### src/rtl/pll_lock_sequencer.sv
// PLL lock sequencer. It pulses the PLL reset, waits for LOCK, checks that
// LOCK stays high for a while, then holds the system reset for a while
// longer before it releases the system. If LOCK is lost, or never arrives,
// the sequence starts again from the PLL reset.
//
// Ports:
//   clock       - free-running reference clock (the PLL input, not its output)
//   reset_n     - asynchronous active-low reset
//   pll_lock    - PLL LOCK output, asynchronous to clock
//   clr_status  - one-cycle pulse that clears lock_lost and retry_count
//   pll_rst     - active-high reset to the PLL RST pin
//   sys_reset_n - active-low system reset request, released only in RUN
//   ready       - high while in RUN
//   retry_count - number of lock timeouts, saturates at 15
//   lock_lost   - sticky flag, set when lock drops after the filter has passed
module pll_lock_sequencer #(
  parameter int RST_CYCLES    = 16,
  parameter int LOCK_TIMEOUT  = 65536,
  parameter int FILTER_CYCLES = 1024,
  parameter int HOLD_CYCLES   = 256
) (
  input  logic       clock,
  input  logic       reset_n,
  input  logic       pll_lock,
  input  logic       clr_status,
  output logic       pll_rst,
  output logic       sys_reset_n,
  output logic       ready,
  output logic [3:0] retry_count,
  output logic       lock_lost
);

  // The counter must reach the largest terminal value (largest parameter - 1).
  localparam int MAX_A = (RST_CYCLES > LOCK_TIMEOUT) ? RST_CYCLES : LOCK_TIMEOUT;
  localparam int MAX_B = (FILTER_CYCLES > HOLD_CYCLES) ? FILTER_CYCLES : HOLD_CYCLES;
  localparam int MAXP  = (MAX_A > MAX_B) ? MAX_A : MAX_B;
  localparam int CW    = (MAXP > 1) ? $clog2(MAXP) : 1;

  localparam logic [CW-1:0] RST_LAST  = CW'(RST_CYCLES - 1);
  localparam logic [CW-1:0] TO_LAST   = CW'(LOCK_TIMEOUT - 1);
  localparam logic [CW-1:0] FLT_LAST  = CW'(FILTER_CYCLES - 1);
  localparam logic [CW-1:0] HOLD_LAST = CW'(HOLD_CYCLES - 1);

  typedef enum logic [2:0] {RESET_PLL, WAIT_LOCK, FILTER, HOLD, RUN} state_t;

  state_t        state, nxt;
  logic [CW-1:0] cnt;
  logic          sync1, lock_s;
  logic          lost_set, retry_inc;

  // Two-flop synchronizer. lock_s lags pll_lock by two cycles.
  always_ff @(posedge clock or negedge reset_n) begin
    if (!reset_n) begin
      sync1  <= 1'b0;
      lock_s <= 1'b0;
    end else begin
      sync1  <= pll_lock;
      lock_s <= sync1;
    end
  end

  always_comb begin
    nxt       = state;
    lost_set  = 1'b0;
    retry_inc = 1'b0;
    case (state)
      RESET_PLL: if (cnt == RST_LAST) nxt = WAIT_LOCK;
      WAIT_LOCK: begin
        if (lock_s) nxt = FILTER;
        else if (cnt == TO_LAST) begin
          nxt       = RESET_PLL;
          retry_inc = 1'b1;
        end
      end
      // A single low sample sends the filter back to WAIT_LOCK, where the
      // timeout starts again from zero.
      FILTER: begin
        if (!lock_s) nxt = WAIT_LOCK;
        else if (cnt == FLT_LAST) nxt = HOLD;
      end
      HOLD: begin
        if (!lock_s) begin
          nxt      = RESET_PLL;
          lost_set = 1'b1;
        end else if (cnt == HOLD_LAST) nxt = RUN;
      end
      RUN: begin
        if (!lock_s) begin
          nxt      = RESET_PLL;
          lost_set = 1'b1;
        end
      end
      default: nxt = RESET_PLL;
    endcase
  end

  // The outputs are decoded from the next state, so they change on the same
  // edge as the state does.
  always_ff @(posedge clock or negedge reset_n) begin
    if (!reset_n) begin
      state       <= RESET_PLL;
      cnt         <= '0;
      pll_rst     <= 1'b1;
      sys_reset_n <= 1'b0;
      ready       <= 1'b0;
      retry_count <= 4'd0;
      lock_lost   <= 1'b0;
    end else begin
      state <= nxt;
      // The counter clears on every state entry. It stays frozen in RUN.
      // In every other state the exit fires at the terminal count, so the
      // counter cannot wrap.
      if (nxt != state)  cnt <= '0;
      else if (state != RUN) cnt <= cnt + CW'(1);
      pll_rst     <= (nxt == RESET_PLL);
      sys_reset_n <= (nxt == RUN);
      ready       <= (nxt == RUN);
      // When a set or increment arrives in the same cycle as a clear, the
      // set or increment wins. The cleared value is then counted up by one.
      if (retry_inc) begin
        if (clr_status)              retry_count <= 4'd1;
        else if (retry_count != 4'hF) retry_count <= retry_count + 4'd1;
      end else if (clr_status) retry_count <= 4'd0;
      if (lost_set)        lock_lost <= 1'b1;
      else if (clr_status) lock_lost <= 1'b0;
    end
  end

endmodule

### config.mk
export PLATFORM = asap7
export DESIGN_NAME = pll_lock_sequencer
export DESIGN_NICKNAME = d
export VERILOG_FILES = /design/src/rtl/pll_lock_sequencer.sv
export SDC_FILE = /design/constraint.sdc
export NUM_CORES = 1
export LEC_CHECK = 0
export CAP_MARGIN = 10
export CORE_MARGIN = 1.2
export CORE_UTILIZATION = 59
export CORNER = TC
export DETAILED_ROUTE_END_ITERATION = 10
export DONT_BUFFER_PORTS = 1
export PLACE_DENSITY = 0.77
export SYNTH_ARGS = -nofsm -noshare
export SYNTH_HDL_FRONTEND = slang
export SYNTH_SLANG_ARGS = --single-unit
### constraint.sdc
# times in ps, capacitances in fF
create_clock -name clock -period 480 [get_ports clock]
set_input_delay 96 -clock clock [delete_from_list [all_inputs] [get_ports clock]]
set_output_delay 96 -clock clock [all_outputs]
set_load 2 [all_outputs]
==> results by group <==
Clock tree
  • CTS tree: built
  • CTS clk-pin slew, worst paths: 42 ps
  • Clock latency on the worst-skew pair: 50 ps
  • # resized after CTS: 0
  • Max clock buf depth: 2
  • Number of H-tree levels: 1
  • CTS sink count: 27
  • Number of CTS-inserted buffers: 3
  • CTS Root Cell: BUFx2
  • # hold bufs at CTS: 0
  • Number of setup buffers added after CTS: 0

Placed design
  • Placed cells: 221
  • Routability Congestion: 0.509
  • IO buf count: 0
  • Dpl hpwl: 264 um
  • Pre-CTS setup slack: 160 ps
  • Placed cell area: 24.3 sq um

Floorplanning
  • Die Y: 8.53 um
  • Initial core utilization: 0.618
  • Chip width: 8.53 um
  • Ports: 12
  • Core area: 35.9 sq um
  • Die area: 72.8 sq um
  • # rows: 22

Global route
  • Vias in the first global route: 1360
  • Tot GR Track Use: 0.0654
  • Largest net degree at the start of global routing: 28
  • First-pass GRT wire length: 596 um
  • GRT overflow: 0

STA
  • Clk_skew: 5.65 ps
  • Final hold slack: just over 9 ps
  • Final worst slack: about 150 ps
  • Final Cycle Share: 0.687
  • Worst-margin pin slew: 102 ps
  • Post-layout min period: 330 ps
  • TNS Setup: 0 ps
  • Setup violations, final: 0
  • RSZ-0062 raised after global routing: no
  • Hold Vio Cnt, Final: 0
  • Slew Limit Headroom: 0.682
  • FMAX: 3030 MHz
  • Max-slew violations: 0

Logic synthesis
  • Cell variety after synth: 22
  • Seq cells post-synth: 27
  • Cell Area, Synth: roughly 22 sq um
  • Post-Syn Instances: 156
  • Register area share after synthesis: 0.461
  • Syn Area/Cell: roughly 0.14 sq um
  • Yosys synthesis warning count: 1

Route
  • Drt wl/cell: between 1.5 and 2 um
  • First-iteration detailed-routing DRC count: 30
  • Via-to-Cell Ratio: 6.49
  • Routed Antenna Nets: 0
  • # DRC: 0
  • DR vias: 1461
  • DRT Pass-1 Iters: 2
  • Post-Route WL: 350 um

Pwr
  • Static Leakage: 16.6 nW
  • Total power draw: 0.149 mW
  • VDD IR max: 0.00235 V
  • Pwr/cell area: slightly above 6000 nW/um^2

Layout
  • Finished Core Util: 0.683
  • Nets@finish: 186
  • Area Growth Syn to Fin: 10.6%
  • Design Area, Final: 24.6 sq um
  • Share of layout cells above drive strength 1: 0.204
  • Finished Layout Cells: 225
  • Diodes inserted: 0

Setup path
  • Critical path type: register to register
  • CP max FO: 7
  • CP arrival: 365 ps
  • Crit path max-delay family: simple AND/OR/NAND/NOR gates
  • Crit end category: register
  • Crit-path slowest cell: DFFASRHQNx1
  • Max incr delay on CP: 88 ps
  • Crit path top cell by count: OR4x1
  • Buf+Inv Stages, Crit Path: 0
  • Cells along the critical path: OR4x1 -> OR3x1 -> OR4x1 -> XOR2x2 -> AND2x2
  • Startpoint Class: register
  • Critical Path RT: 516 ps

Hold path
  • Hold WC Path Type: input port to asynchronous set/reset pin

Status
  • Status: finished clean

Flow run
  • Max cap viols: 0
## placed cells by master, fill, tap and decap left out, types with 7 or more instances in the layout
cell         netlist  routed
AND2x2            12      12
AND3x1             7       7
AO21x1             8       8
DFFASRHQNx1       27      27
INVx1             19      19
NOR2x1             9       9
OR3x1             15      15
OR4x1              8       8
TIEHIx1            1      27
XOR2x2             8       8
## Yosys cell counts (all sizes together)
master | number | area, sq um
AND3 | 7 | 0.612
NAND2 | 5 | 0.437
OR3 | 15 | 1.31
AOI21 | 4 | 0.467
OR4 | 8 | 0.816
AND2 | 12 | 1.05
AND4 | 5 | 0.510
NAND3 | 2 | 0.321
OAI21 | 5 | 0.583
OA21 | 5 | 0.510
OR5 | 2 | 0.233
OR2 | 1 | 0.0875
XNOR2 | 2 | 0.321
OA211 | 5 | 0.583
BUF | 5 | 0.365
XOR2 | 8 | 1.28
NOR2 | 9 | 0.787
AND5 | 1 | 0.117
TIEHI | 1 | 0.0437
INV | 19 | 0.831
AO21 | 8 | 0.700
DFFASRHQN | 27 | 10.2
## cell families (layout without fill, tap and decap cells)
family / after synthesis / count (layout) / share of synthesized area
other: 1 / 27 / 0.00197
AND/OR/NAND/NOR: 67 / 67 / 0.283
buffers and inverters: 24 / 23 / 0.0538
flip-flops: 27 / 27 / 0.461
AO/OA/AOI/OAI: 27 / 27 / 0.128
XOR/XNOR: 10 / 10 / 0.0722
## area by class of cell
cell class / instances / area [sq um]
inverters: 19 / 0.831
well taps: 44 / 1.28
tie cells: 27 / 1.18
multi-input cells: 104 / 10.7
fillers: 206 / 11.4
clock buffers: 4 / 0.292
flip-flops and latches: 27 / 10.2
## worst paths after layout
path                                from  slack (ps)  cells past startpoint  endpoint
worst max-delay path              cnt[4]         150                      5   cnt[12]
worst min-delay path             reset_n           9                      0   pll_rst
worst max register to register    cnt[4]         150                      5   cnt[12]
worst min register to register     sync1          46                      1    lock_s
max in group asynchronous        reset_n         445                      0   pll_rst
min in group clock              pll_lock          19                      0     sync1
## where the power goes
group	internal (mW)	switching, mW
clock network	0.00855	0.0184
registers	0.0561	0.00992
logic	0.0306	0.0254
## sequential cells by signal (all words and copies together) (netlist names)
register and flops:
pll_rst 1, cnt 16, ready 1, state 2, lock_lost 1, retry_count 4, lock_s 1, sync1 1
## per-layer routing
metal  routed length [um]  part of all wire  up-vias  global-route usage
M2                    127              0.36      800               0.146
M1                      -                 -      556                   -
M6                      0                 0        0                   0
M5                      8             0.023        0              0.0190
M4                     36              0.10       10              0.0153
M3                    177              0.51       95               0.138
M7                      0                 0        -                   0
Note: power is estimated with default switching activity, not from simulation.
